--- config.mk ---
export PLATFORM = ihp-sg13g2
export DESIGN_NAME = seq_divider_32by16
export DESIGN_NICKNAME = d
export VERILOG_FILES = /design/src/rtl/arith_pkg.sv /design/src/rtl/div_step.sv /design/src/rtl/seq_divider_32by16.sv
export SDC_FILE = /design/constraint.sdc
export NUM_CORES = 1
export LEC_CHECK = 0
export ABC_AREA = 1
export ABC_CLOCK_PERIOD_IN_PS = 2000
export BUFFER_PORTS_ARGS = -buffer_cell sg13g2_buf_2
export CAP_MARGIN = 20
export CORE_MARGIN = 17
export CORE_UTILIZATION = 25
export DETAILED_ROUTE_END_ITERATION = 8
export PLACE_DENSITY = 0.46
export SLEW_MARGIN = 0
export SYNTH_ARGS = -nofsm -noshare
export SYNTH_HDL_FRONTEND = slang
export SYNTH_HIERARCHICAL = 1
export SYNTH_SLANG_ARGS = --single-unit
export TNS_END_PERCENT = 1
--- constraint.sdc ---
create_clock -name clk -period 2 [get_ports clk]
set_input_delay 0.6 -clock clk [delete_from_list [all_inputs] [get_ports clk]]
set_output_delay 0.6 -clock clk [all_outputs]
set_load 0.1 [all_outputs]
--- src/rtl/arith_pkg.sv ---
// Shared definitions for the arithmetic datapath (16x16 multiplier and 32/16 divider).
// Holds the default operand widths and the divider FSM state encoding.
package arith_pkg;

    localparam int DEF_DIVIDEND_W = 32;
    localparam int DEF_DIVISOR_W  = 16;

    localparam logic [1:0] IDLE = 2'd0;
    localparam logic [1:0] CALC = 2'd1;
    localparam logic [1:0] DONE = 2'd2;

endpackage

--- src/rtl/div_step.sv ---
// One restoring-division step: compare the trial value against the divisor and subtract when it fits.
// Purely combinational; the caller supplies {partial remainder, next dividend bit}.
module div_step
    import arith_pkg::*;
#(
    parameter int DIVISOR_W = DEF_DIVISOR_W
) (
    input  logic [DIVISOR_W:0]   trial,
    input  logic [DIVISOR_W-1:0] divisor,
    output logic [DIVISOR_W-1:0] new_rem,
    output logic                 q_bit
);

    logic [DIVISOR_W-1:0] diff_s;

    // The true difference is always below 2**DIVISOR_W, so modular subtraction of the low bits is exact.
    assign diff_s = trial[DIVISOR_W-1:0] - divisor;

    // Restore (keep the trial) when the divisor does not fit, otherwise take the difference.
    always_comb begin
        if (trial >= {1'b0, divisor}) begin
            new_rem = diff_s;
            q_bit   = 1'b1;
        end else begin
            new_rem = trial[DIVISOR_W-1:0];
            q_bit   = 1'b0;
        end
    end

endmodule

--- src/rtl/seq_divider_32by16.sv ---
// Multi-cycle restoring unsigned divider retiring one quotient bit per clock,
// with valid/ready handshakes on the operand and result sides.
module seq_divider_32by16
    import arith_pkg::*;
#(
    parameter int DIVIDEND_W = DEF_DIVIDEND_W,
    parameter int DIVISOR_W  = DEF_DIVISOR_W
) (
    input  logic                  clk,
    input  logic                  rst_n,
    input  logic                  in_valid,
    output logic                  in_ready,
    input  logic [DIVIDEND_W-1:0] dividend,
    input  logic [DIVISOR_W-1:0]  divisor,
    output logic                  out_valid,
    input  logic                  out_ready,
    output logic [DIVIDEND_W-1:0] quotient,
    output logic [DIVISOR_W-1:0]  remainder,
    output logic                  div_by_zero
);

    localparam int                CNT_W    = $clog2(DIVIDEND_W);
    localparam logic [CNT_W-1:0]  CNT_LAST = CNT_W'(DIVIDEND_W - 1);
    localparam logic [CNT_W-1:0]  CNT_ONE  = {{(CNT_W-1){1'b0}}, 1'b1};

    logic [1:0]            state_r,     state_s;
    logic [CNT_W-1:0]      count_r,     count_s;
    logic [DIVIDEND_W-1:0] dq_r,        dq_s;
    logic [DIVISOR_W-1:0]  dvs_r,       dvs_s;
    logic [DIVISOR_W-1:0]  rem_r,       rem_s;
    logic [DIVIDEND_W-1:0] quotient_r,  quotient_s;
    logic [DIVISOR_W-1:0]  remainder_r, remainder_s;
    logic                  dbz_r,       dbz_s;
    logic                  in_ready_r,  in_ready_s;
    logic                  out_valid_r, out_valid_s;

    logic [DIVISOR_W:0]    trial_s;
    logic [DIVISOR_W-1:0]  step_rem_s;
    logic                  step_q_s;
    logic                  accept_s;
    logic                  retire_s;

    // dq_r shifts left each step: its MSB feeds the next dividend bit while quotient bits
    // enter at the LSB, so after DIVIDEND_W steps it holds the complete quotient.
    assign trial_s  = {rem_r, dq_r[DIVIDEND_W-1]};
    assign accept_s = in_valid && in_ready_r;
    assign retire_s = out_valid_r && out_ready;

    div_step #(
        .DIVISOR_W (DIVISOR_W)
    ) u_div_step (
        .trial   (trial_s),
        .divisor (dvs_r),
        .new_rem (step_rem_s),
        .q_bit   (step_q_s)
    );

    // Next-state and datapath update for the IDLE/CALC/DONE sequence.
    always_comb begin
        state_s     = state_r;
        count_s     = count_r;
        dq_s        = dq_r;
        dvs_s       = dvs_r;
        rem_s       = rem_r;
        quotient_s  = quotient_r;
        remainder_s = remainder_r;
        dbz_s       = dbz_r;
        in_ready_s  = in_ready_r;
        out_valid_s = out_valid_r;
        case (state_r)
            IDLE: begin
                if (accept_s) begin
                    dq_s       = dividend;
                    dvs_s      = divisor;
                    rem_s      = {DIVISOR_W{1'b0}};
                    count_s    = CNT_LAST;
                    in_ready_s = 1'b0;
                    if (divisor == {DIVISOR_W{1'b0}}) begin
                        // out_valid rises one cycle later from DONE.
                        state_s     = DONE;
                        quotient_s  = {DIVIDEND_W{1'b1}};
                        remainder_s = dividend[DIVISOR_W-1:0];
                        dbz_s       = 1'b1;
                    end else begin
                        state_s = CALC;
                    end
                end else begin
                    in_ready_s = 1'b1;
                end
            end
            CALC: begin
                rem_s = step_rem_s;
                dq_s  = {dq_r[DIVIDEND_W-2:0], step_q_s};
                if (count_r == {CNT_W{1'b0}}) begin
                    state_s     = DONE;
                    out_valid_s = 1'b1;
                    quotient_s  = {dq_r[DIVIDEND_W-2:0], step_q_s};
                    remainder_s = step_rem_s;
                    dbz_s       = 1'b0;
                end else begin
                    count_s = count_r - CNT_ONE;
                end
            end
            DONE: begin
                if (retire_s) begin
                    state_s     = IDLE;
                    out_valid_s = 1'b0;
                    in_ready_s  = 1'b1;
                end else begin
                    out_valid_s = 1'b1;
                end
            end
            default: begin
                state_s     = IDLE;
                in_ready_s  = 1'b1;
                out_valid_s = 1'b0;
            end
        endcase
    end

    // State and result registers; reset aborts any operation in flight.
    always_ff @(posedge clk or negedge rst_n) begin
        if (!rst_n) begin
            state_r     <= IDLE;
            count_r     <= {CNT_W{1'b0}};
            dq_r        <= {DIVIDEND_W{1'b0}};
            dvs_r       <= {DIVISOR_W{1'b0}};
            rem_r       <= {DIVISOR_W{1'b0}};
            quotient_r  <= {DIVIDEND_W{1'b0}};
            remainder_r <= {DIVISOR_W{1'b0}};
            dbz_r       <= 1'b0;
            in_ready_r  <= 1'b1;
            out_valid_r <= 1'b0;
        end else begin
            state_r     <= state_s;
            count_r     <= count_s;
            dq_r        <= dq_s;
            dvs_r       <= dvs_s;
            rem_r       <= rem_s;
            quotient_r  <= quotient_s;
            remainder_r <= remainder_s;
            dbz_r       <= dbz_s;
            in_ready_r  <= in_ready_s;
            out_valid_r <= out_valid_s;
        end
    end

    assign in_ready    = in_ready_r;
    assign out_valid   = out_valid_r;
    assign quotient    = quotient_r;
    assign remainder   = remainder_r;
    assign div_by_zero = dbz_r;

endmodule
==> summary.md, run 1 <==
| Metric | Value |
|---|---|
| Bufs and invs on worst path | 3 |
| Status | finished with violations |
| GRT Overall Usage | 5.886% |
| Cells after Synth | 809 |
| Most common cell after layout, fill and taps aside | buf_1 |
| Internal power | 0.009947 W |
| Crit Path Class | reg -> reg |
| Setup WS pre-CTS | -0.1752 ns |
| RSZ-0062 raised after global routing | true |
| Num rows | 58 |
| DR DRC count | 0 |
| Maximum vdd drop | 22.38 mV |
| Post-Syn Area | 12570 um^2 |
| Largest family of logic cells by synthesized area | simple AND/OR/NAND/NOR gates |
| Routed WL | 29.13 mm |
| Worst setup startpoint | dvs_r[0]$_DFFE_PN0P_ |
| Part of the power in combinational logic | 45.9% |
| Die height | 258.3 um |
| Layout cell share with drive strength beyond 1 | 29.43% |
| Non-Filler Instances | 1111 |
| First DRT Iteration DRCs | 236 |
| Min Clock Period, post-route | 2.217 ns |
| Static Leak | 2155 nW |
| Seq pwr share | 33.5% |
| Core area | 49040 um^2 |
| Multiplexer share of the synthesized area | 2.453% |
| Post-synthesis compound-gate area fraction | 10.35% |
| Synthesized flop and latch total | 122 |
| Fmax | 451.0 MHz |
| I/O Pins | 103 |
| Crit start category | register |
| Clk_skew | 0.02253 ns |
| CTS tree | built |
| Gr ovfl total | 0 |
| Metal4 wire length | 544 um |
| Mean Syn Cell Area | 15.54 um^2 |
| Placed wire-length estimate | 22.46 mm |
| Number of distinct library cells after synthesis | 27 |
| Final period utilization | 110.9% |
| Well-Tap Cells | 0 |
| Metal3 WL | 13.58 mm |
| Clock latency on the worst-skew pair | 0.38 ns |
| Main synth FF type | dfrbpq_1 |
| Worst Hold Class | reg -> reg |
| FF-to-FF setup slack | -0.22 ns |
| Pwr dens | 1025 nW/um^2 |
| Finished Core Util | 32.39% |
| N_diodes | 0 |
| Max-slew headroom | 88.84% |
| Final Hold Viols | 0 |
| Setup-failing EPs final | 23 |
| DR WL/cell | 26.22 um |
| Slew @ Worst Pin | 0.2798 ns |
| Critical Path End Type | register |
| Critical Path RT | 2.24 ns |
| Most frequent cells in the layout | buf_1, buf_2, o21ai_1, dfrbpq_1, nand2_2 |
| CP top delay family | simple AND/OR/NAND/NOR gates |
| Hold path start | quotient[19]$_DFFE_PN0P_ |
| Worst-path fanout max | 7 |
| Simple-Gate Fraction of Synth Area | 26.74% |
| Clk network pwr share | 20.5% |
| Final #Nets | 1159 |
| Xor/xnor cell area share of the yosys netlist | 1.847% |
| Crit path largest cell delay | 0.18 ns |
| Syn_nets | 861 |
| Critical Path AT | 2.46 ns |
| H-tree depth | 5 |
| DRT antenna net count | 0 |
| Max-Cap Viols | 0 |
| Clock Sinks | 122 |
| RR Startpoint | dvs_r[0]$_DFFE_PN0P_ |
| Via/cell ratio | 5.566 |
| Worst-path clk slew | 0.02 ns |
| Failing checks | max-fanout violations, negative setup slack |
| Seq/Total Area, Yosys | 47.53% |
| Initial Util | 25.64% |
| Crit-path slowest cell | dfrbpq_2 |
| Crit-path most repeated cell | nand2_2 |
| Longest Clk Path Bufs | 3 |
| WL Metal2 | 15.01 mm |
| First-pass DRT Iterations | 4 |
| Layout area overhead | 26.33% |
| Hold buffers post-CTS | 0 |
| Gpl congestion | 0.4796 |
| Sw frac | 38.90% |
| Antenna violations before repair | 0 |
| CTS buffer count | 49 |
| Chip width | 258.3 um |
| First-pass GRT wire length | 44.55 mm |
| Root Buffer | buf_8 |
| Die area | 66700 um^2 |
| Pin count of the biggest net entering global routing | 17 |
| NetSw | 0.006333 W |
| YS warnings | 4 |
| Max Slew Vio Count | 0 |
| Power Total | 0.01628 W |
| Post-route setup slack | -0.2171 ns |
| Port Buffers | 102 |
| Via count | 6184 |
| Placed insts | 1018 |
| Vias in the first global route | 6658 |
| Max-fanout violation count | 1 |
## cell usage after synthesis (all sizes together) (3+ instances only)
cell type  instances  share of area (%)
mux2              17                2.5
buf               53                6.8
xor2               3               0.35
o21ai            121                8.7
a21o               5               0.51
nand3             32                2.3
nor2b              9               0.68
a22oi              3               0.26
xnor2             13                1.5
nand2            201                 15
inv               99                4.3
dfrbpq           122                 48
nor2              47                2.9
nand4             50                4.3
a21oi             10               0.85
nand2b            22                1.6
## logic make-up (layout without fill, tap and decap cells)
logic type      after synthesis  after routing
simple gates                363            363
buf+inv                     152            454
compound gates              139            139
flops                       122            122
mux                          17             17
xor+xnor                     16             16
## stage by stage
stage,TNS [ns],instance area [um^2],hold slack [ns]
detailed placement,-2.500,13940,0.2784
global placement,-1.960,13940,0.2767
global route,-6.449,15890,0.2950
finish,-2.221,15890,0.2830
floorplan,0,12570,0.2700
CTS,-1.349,15770,0.2865
## state kept, by name, summed over array words and instances, names as in the netlist, 2 cells and up
name,count
count_r,5
remainder,16
quotient,32
state_r,2
rem_r,16
dvs_r,16
dq_r,32
## what timing repair did
item | CTS | global route
pin swaps | 30 | 31
setup buffers | 34 | 7
gates resized for setup | 8 | 19
setup endpoints to repair | 25 | 33
## layer usage
| metal | up-vias | global-route usage [%] | part of all wire [%] |
|---|---|---|---|
| Metal4 | 0 | 0.1684 | 1.9 |
| Metal3 | 90 | 9.958 | 47 |
| Metal2 | 2762 | 13.79 | 52 |
| Metal1 | 3332 | - | - |
| Metal5 | - | 0 | 0 |
## final cells by class
| class | count | area, um^2 |
|---|---|---|
| fillers | 3352 | 33150 |
| flip-flops and latches | 122 | 5982 |
| multi-input cells | 535 | 5215 |
| repair buffers | 300 | 2595 |
| clock buffers | 49 | 1504 |
| inverters | 99 | 557.0 |
| clock inverters | 6 | 32.66 |
## power by group through the flow
stage | sequential [W] | combinational, W | clock, W
final | 0.00546 | 0.00748 | 0.00334
after global routing | 0.00556 | 0.00822 | 0.00354
after CTS | 0.00548 | 0.00736 | 0.00340
after detailed placement | 0.00549 | 0.00709 | 0
after global placement | 0.00549 | 0.00708 | 0
after floorplan | 0.00701 | 0.00403 | 0
## worst reg2reg max path, stage delays in order, from the launching register on
cell      delay, ns
dfrbpq_2       0.18
inv_2          0.03
nor2_2         0.03
o21ai_1        0.11
nand2_1        0.08
nand2_2        0.05
nand2_2        0.06
nand3_1        0.07
nand3_1        0.13
nand2_2        0.06
nand3_1        0.11
nand2_2        0.05
nand3_1        0.09
nand2_2        0.05
nand2_2        0.05
nand2_2        0.04
nand2_2        0.05
nand2_2        0.04
nand2_2        0.05
nand2_2        0.09
buf_2          0.11
nand3_1        0.09
o21ai_1        0.06
inv_1          0.07
o21ai_1        0.13
nand4_1        0.18
nand2_2        0.05
## worst paths after layout
| check | endpoint | cells past startpoint |
|---|---|---|
| max reg2reg | remainder[5]$_DFFE_PN0P_ | 26 |
| min | quotient[19]$_DFFE_PN0P_ | 2 |
| max | remainder[5]$_DFFE_PN0P_ | 26 |
| min in group asynchronous | rem_r[4]$_DFFE_PN0P_ | 1 |
| min reg2reg | quotient[19]$_DFFE_PN0P_ | 2 |
| max in group asynchronous | dvs_r[8]$_DFFE_PN0P_ | 3 |
(Power assumes the default switching activity.)
==> inputs of run 2 (changes only) <==
--- a/config.mk
+++ b/config.mk
@@ -6,13 +6,13 @@
 export NUM_CORES = 1
 export LEC_CHECK = 0
 export ABC_AREA = 1
-export ABC_CLOCK_PERIOD_IN_PS = 2000
+export ABC_CLOCK_PERIOD_IN_PS = 2200
 export BUFFER_PORTS_ARGS = -buffer_cell sg13g2_buf_2
 export CAP_MARGIN = 20
 export CORE_MARGIN = 17
 export CORE_UTILIZATION = 25
 export DETAILED_ROUTE_END_ITERATION = 8
-export PLACE_DENSITY = 0.46
+export PLACE_DENSITY = 0.44
 export SLEW_MARGIN = 0
 export SYNTH_ARGS = -nofsm -noshare
 export SYNTH_HDL_FRONTEND = slang
==> constraint.sdc (replaced) <==
create_clock -name clk -period 2.2 [get_ports clk]
set_input_delay 0.66 -clock clk [delete_from_list [all_inputs] [get_ports clk]]
set_output_delay 0.66 -clock clk [all_outputs]
set_load 0.1 [all_outputs]
==> run 2 against run 1 <==
Against the previous run: sequential power decreased by 9.3%; final area shrank 2.7%; hold slack hardly changed; largest power group unchanged; sequential cell count unchanged; cell count down 4.2%; routed wire length is 0.78% lower; global-route usage decreased by 0.096 points; highest routed layer unchanged; the run still ends with max-fanout violations, negative setup slack unresolved; register-to-register slack better by 0.21 ns; critical path depth is the same; non-clock buffer count decreased by 47; combinational power down 14%; via count decreased by 4.2%.
==> summary.md, run 2 (synthesis results as in run 1) <==
| Metric | Value |
|---|---|
| N_diodes | 0 |
| CTS buffer count | 49 |
| First-pass GRT wire length | 43.65 mm |
| Max Slew Vio Count | 0 |
| Failing checks | max-fanout violations, negative setup slack |
| RSZ-0062 raised after global routing | true |
| Port Buffers | 102 |
| Hold buffers post-CTS | 0 |
| Finished Core Util | 31.50% |
| Final period utilization | 100.5% |
| Post-route cell area | 15450 um^2 |
| Longest Clk Path Bufs | 3 |
| Setup_tns | -0.01172 ns |
| Max-fanout violation count | 1 |
| Final #Nets | 1112 |
| Layout area overhead | 22.87% |
| Die height | 258.3 um |
| Static Leak | 2182 nW |
| Setup WS pre-CTS | -0.05888 ns |
| Well-Tap Cells | 0 |
| DR WL/cell | 27.16 um |
| Critical Path End Type | register |
| Filler cell count | 3338 |
| Via count | 5925 |
| Core area | 49040 um^2 |
| First-pass DRT Iterations | 4 |
| Routed WL | 28.90 mm |
| Clock Sinks | 122 |
| CTS tree | built |
| Fmax | 452.1 MHz |
| Non-Filler Instances | 1064 |
| Antenna violations before repair | 0 |
| H-tree depth | 5 |
| I/O Pins | 103 |
| Setup-failing EPs final | 1 |
| Vias in the first global route | 6439 |
| Chip width | 258.3 um |
| Pin count of the biggest net entering global routing | 17 |
| Clock latency on the worst-skew pair | 0.37 ns |
| Pwr dens | 934.9 nW/um^2 |
| DRT antenna net count | 0 |
| Post-route setup slack | -0.01172 ns |
| Num rows | 58 |
| Worst-path fanout max | 7 |
| Via/cell ratio | 5.569 |
| Most common cell after layout, fill and taps aside | buf_1 |
| Gpl congestion | 0.4725 |
| Root Buffer | buf_8 |
| GRT Overall Usage | 5.789% |
| Area after DPL | 13680 um^2 |
| Critical Path RT | 2.45 ns |
| Min Clock Period, post-route | 2.212 ns |
| Final Hold Viols | 0 |
| Status | finished with violations |
| Placed insts | 987 |
| Maximum vdd drop | 8.135 mV |
| Crit Path Class | reg -> reg |
| Clk_skew | 0.005259 ns |
| Max-Cap Viols | 0 |
| Gr ovfl total | 0 |
| Worst-path clk slew | 0.03 ns |
| Worst Hold Class | reg -> reg |
| Most frequent cells in the layout | buf_1, buf_2, o21ai_1, dfrbpq_1, nand2_2 |
| Max-slew headroom | 86.79% |
| Crit start category | register |
| Die area | 66700 um^2 |
| Critical Path AT | 2.46 ns |
| First DRT Iteration DRCs | 199 |
| Placed wire-length estimate | 22.61 mm |
| Slew @ Worst Pin | 0.3312 ns |
| DR DRC count | 0 |
| Layout cell share with drive strength beyond 1 | 28.76% |
| Initial Util | 25.64% |
==> run 2: changes by cell type in the layout (fill, tap and decap cells not counted), sizes merged <==
cell  before  now
buf      349  302
==> run 2: cell type report <==
type / instances / area, um^2 / share of cell area [%]
sequential: 122 / 5978 / 38.70
multi-input combinational: 535 / 5207 / 33.71
clock inverter: 6 / 32.66 / 0.2114
timing repair buffer: 253 / 2179 / 14.10
clock buffer: 49 / 1504 / 9.736
inverter: 99 / 547.9 / 3.547
==> run 2: worst max-delay path, cell delays in order, from the launching register on <==
cell      delay (ns)
dfrbpq_1        0.18
inv_2           0.03
nor2_2          0.07
o21ai_1         0.10
nand2_1         0.06
nand2_2         0.06
nand2_2         0.04
nand3_1         0.09
nand3_1         0.08
nand2_2         0.06
nand3_1         0.06
nand2_2         0.06
nand3_1         0.05
nand2_2         0.06
nand2_2         0.04
nand2_2         0.05
nand2_2         0.04
nand2_2         0.05
nand2_2         0.04
nand2_2         0.14
buf_8           0.13
buf_8           0.07
o21ai_1         0.11
inv_1           0.07
o21ai_1         0.13
nand4_1         0.18
nand2_2         0.05
==> run 2: path summary, 6_finish.rpt <==
path / startpoint / endpoint / slack [ns] / cells after the start
setup / recovery: dvs_r[0]$_DFFE_PN0P_ / remainder[11]$_DFFE_PN0P_ / -0.01 / 26
hold / removal: quotient[17]$_DFFE_PN0P_ / quotient[17]$_DFFE_PN0P_ / 0.28 / 2
setup reg to reg: dvs_r[0]$_DFFE_PN0P_ / remainder[11]$_DFFE_PN0P_ / -0.01 / 26
hold reg to reg: quotient[17]$_DFFE_PN0P_ / quotient[17]$_DFFE_PN0P_ / 0.28 / 2
max in group asynchronous: rst_n / quotient[14]$_DFFE_PN0P_ / 1.04 / 3
min in group asynchronous: rst_n / dq_r[6]$_DFFE_PN0P_ / 0.61 / 1
==> run 2: metal layers <==
metal	part of all wire (%)	vias up	track usage, %	routed length (um)
Metal5	0	-	0	0
Metal4	1.4	0	0.1101	399
Metal3	47	55	9.947	13500
Metal1	-	3239	-	-
Metal2	52	2631	13.43	15000
==> run 2: report_power, final <==
part | internal (W) | total (W) | switching, W
logic | 0.00208 | 0.00645 | 0.00436
clock network | 0.00216 | 0.00304 | 0.000882
registers | 0.00455 | 0.00495 | 0.000404
==> run 2: what timing repair did <==
| item | 4_1_cts | 5_1_grt |
|---|---|---|
| pin swaps | 14 | 22 |
| endpoints found under the setup margin | 7 | 26 |
| setup buffers | 14 | 10 |
| gates resized for setup | 5 | 9 |
==> run 2: metrics by stage <==
step	total power (W)	hold WS, ns
floorplan	0.01004	0.2700
global placement	0.01126	0.2763
detailed placement	0.01128	0.2779
CTS	0.01445	0.2851
global route	0.01534	0.2922
finish	0.01444	0.2826
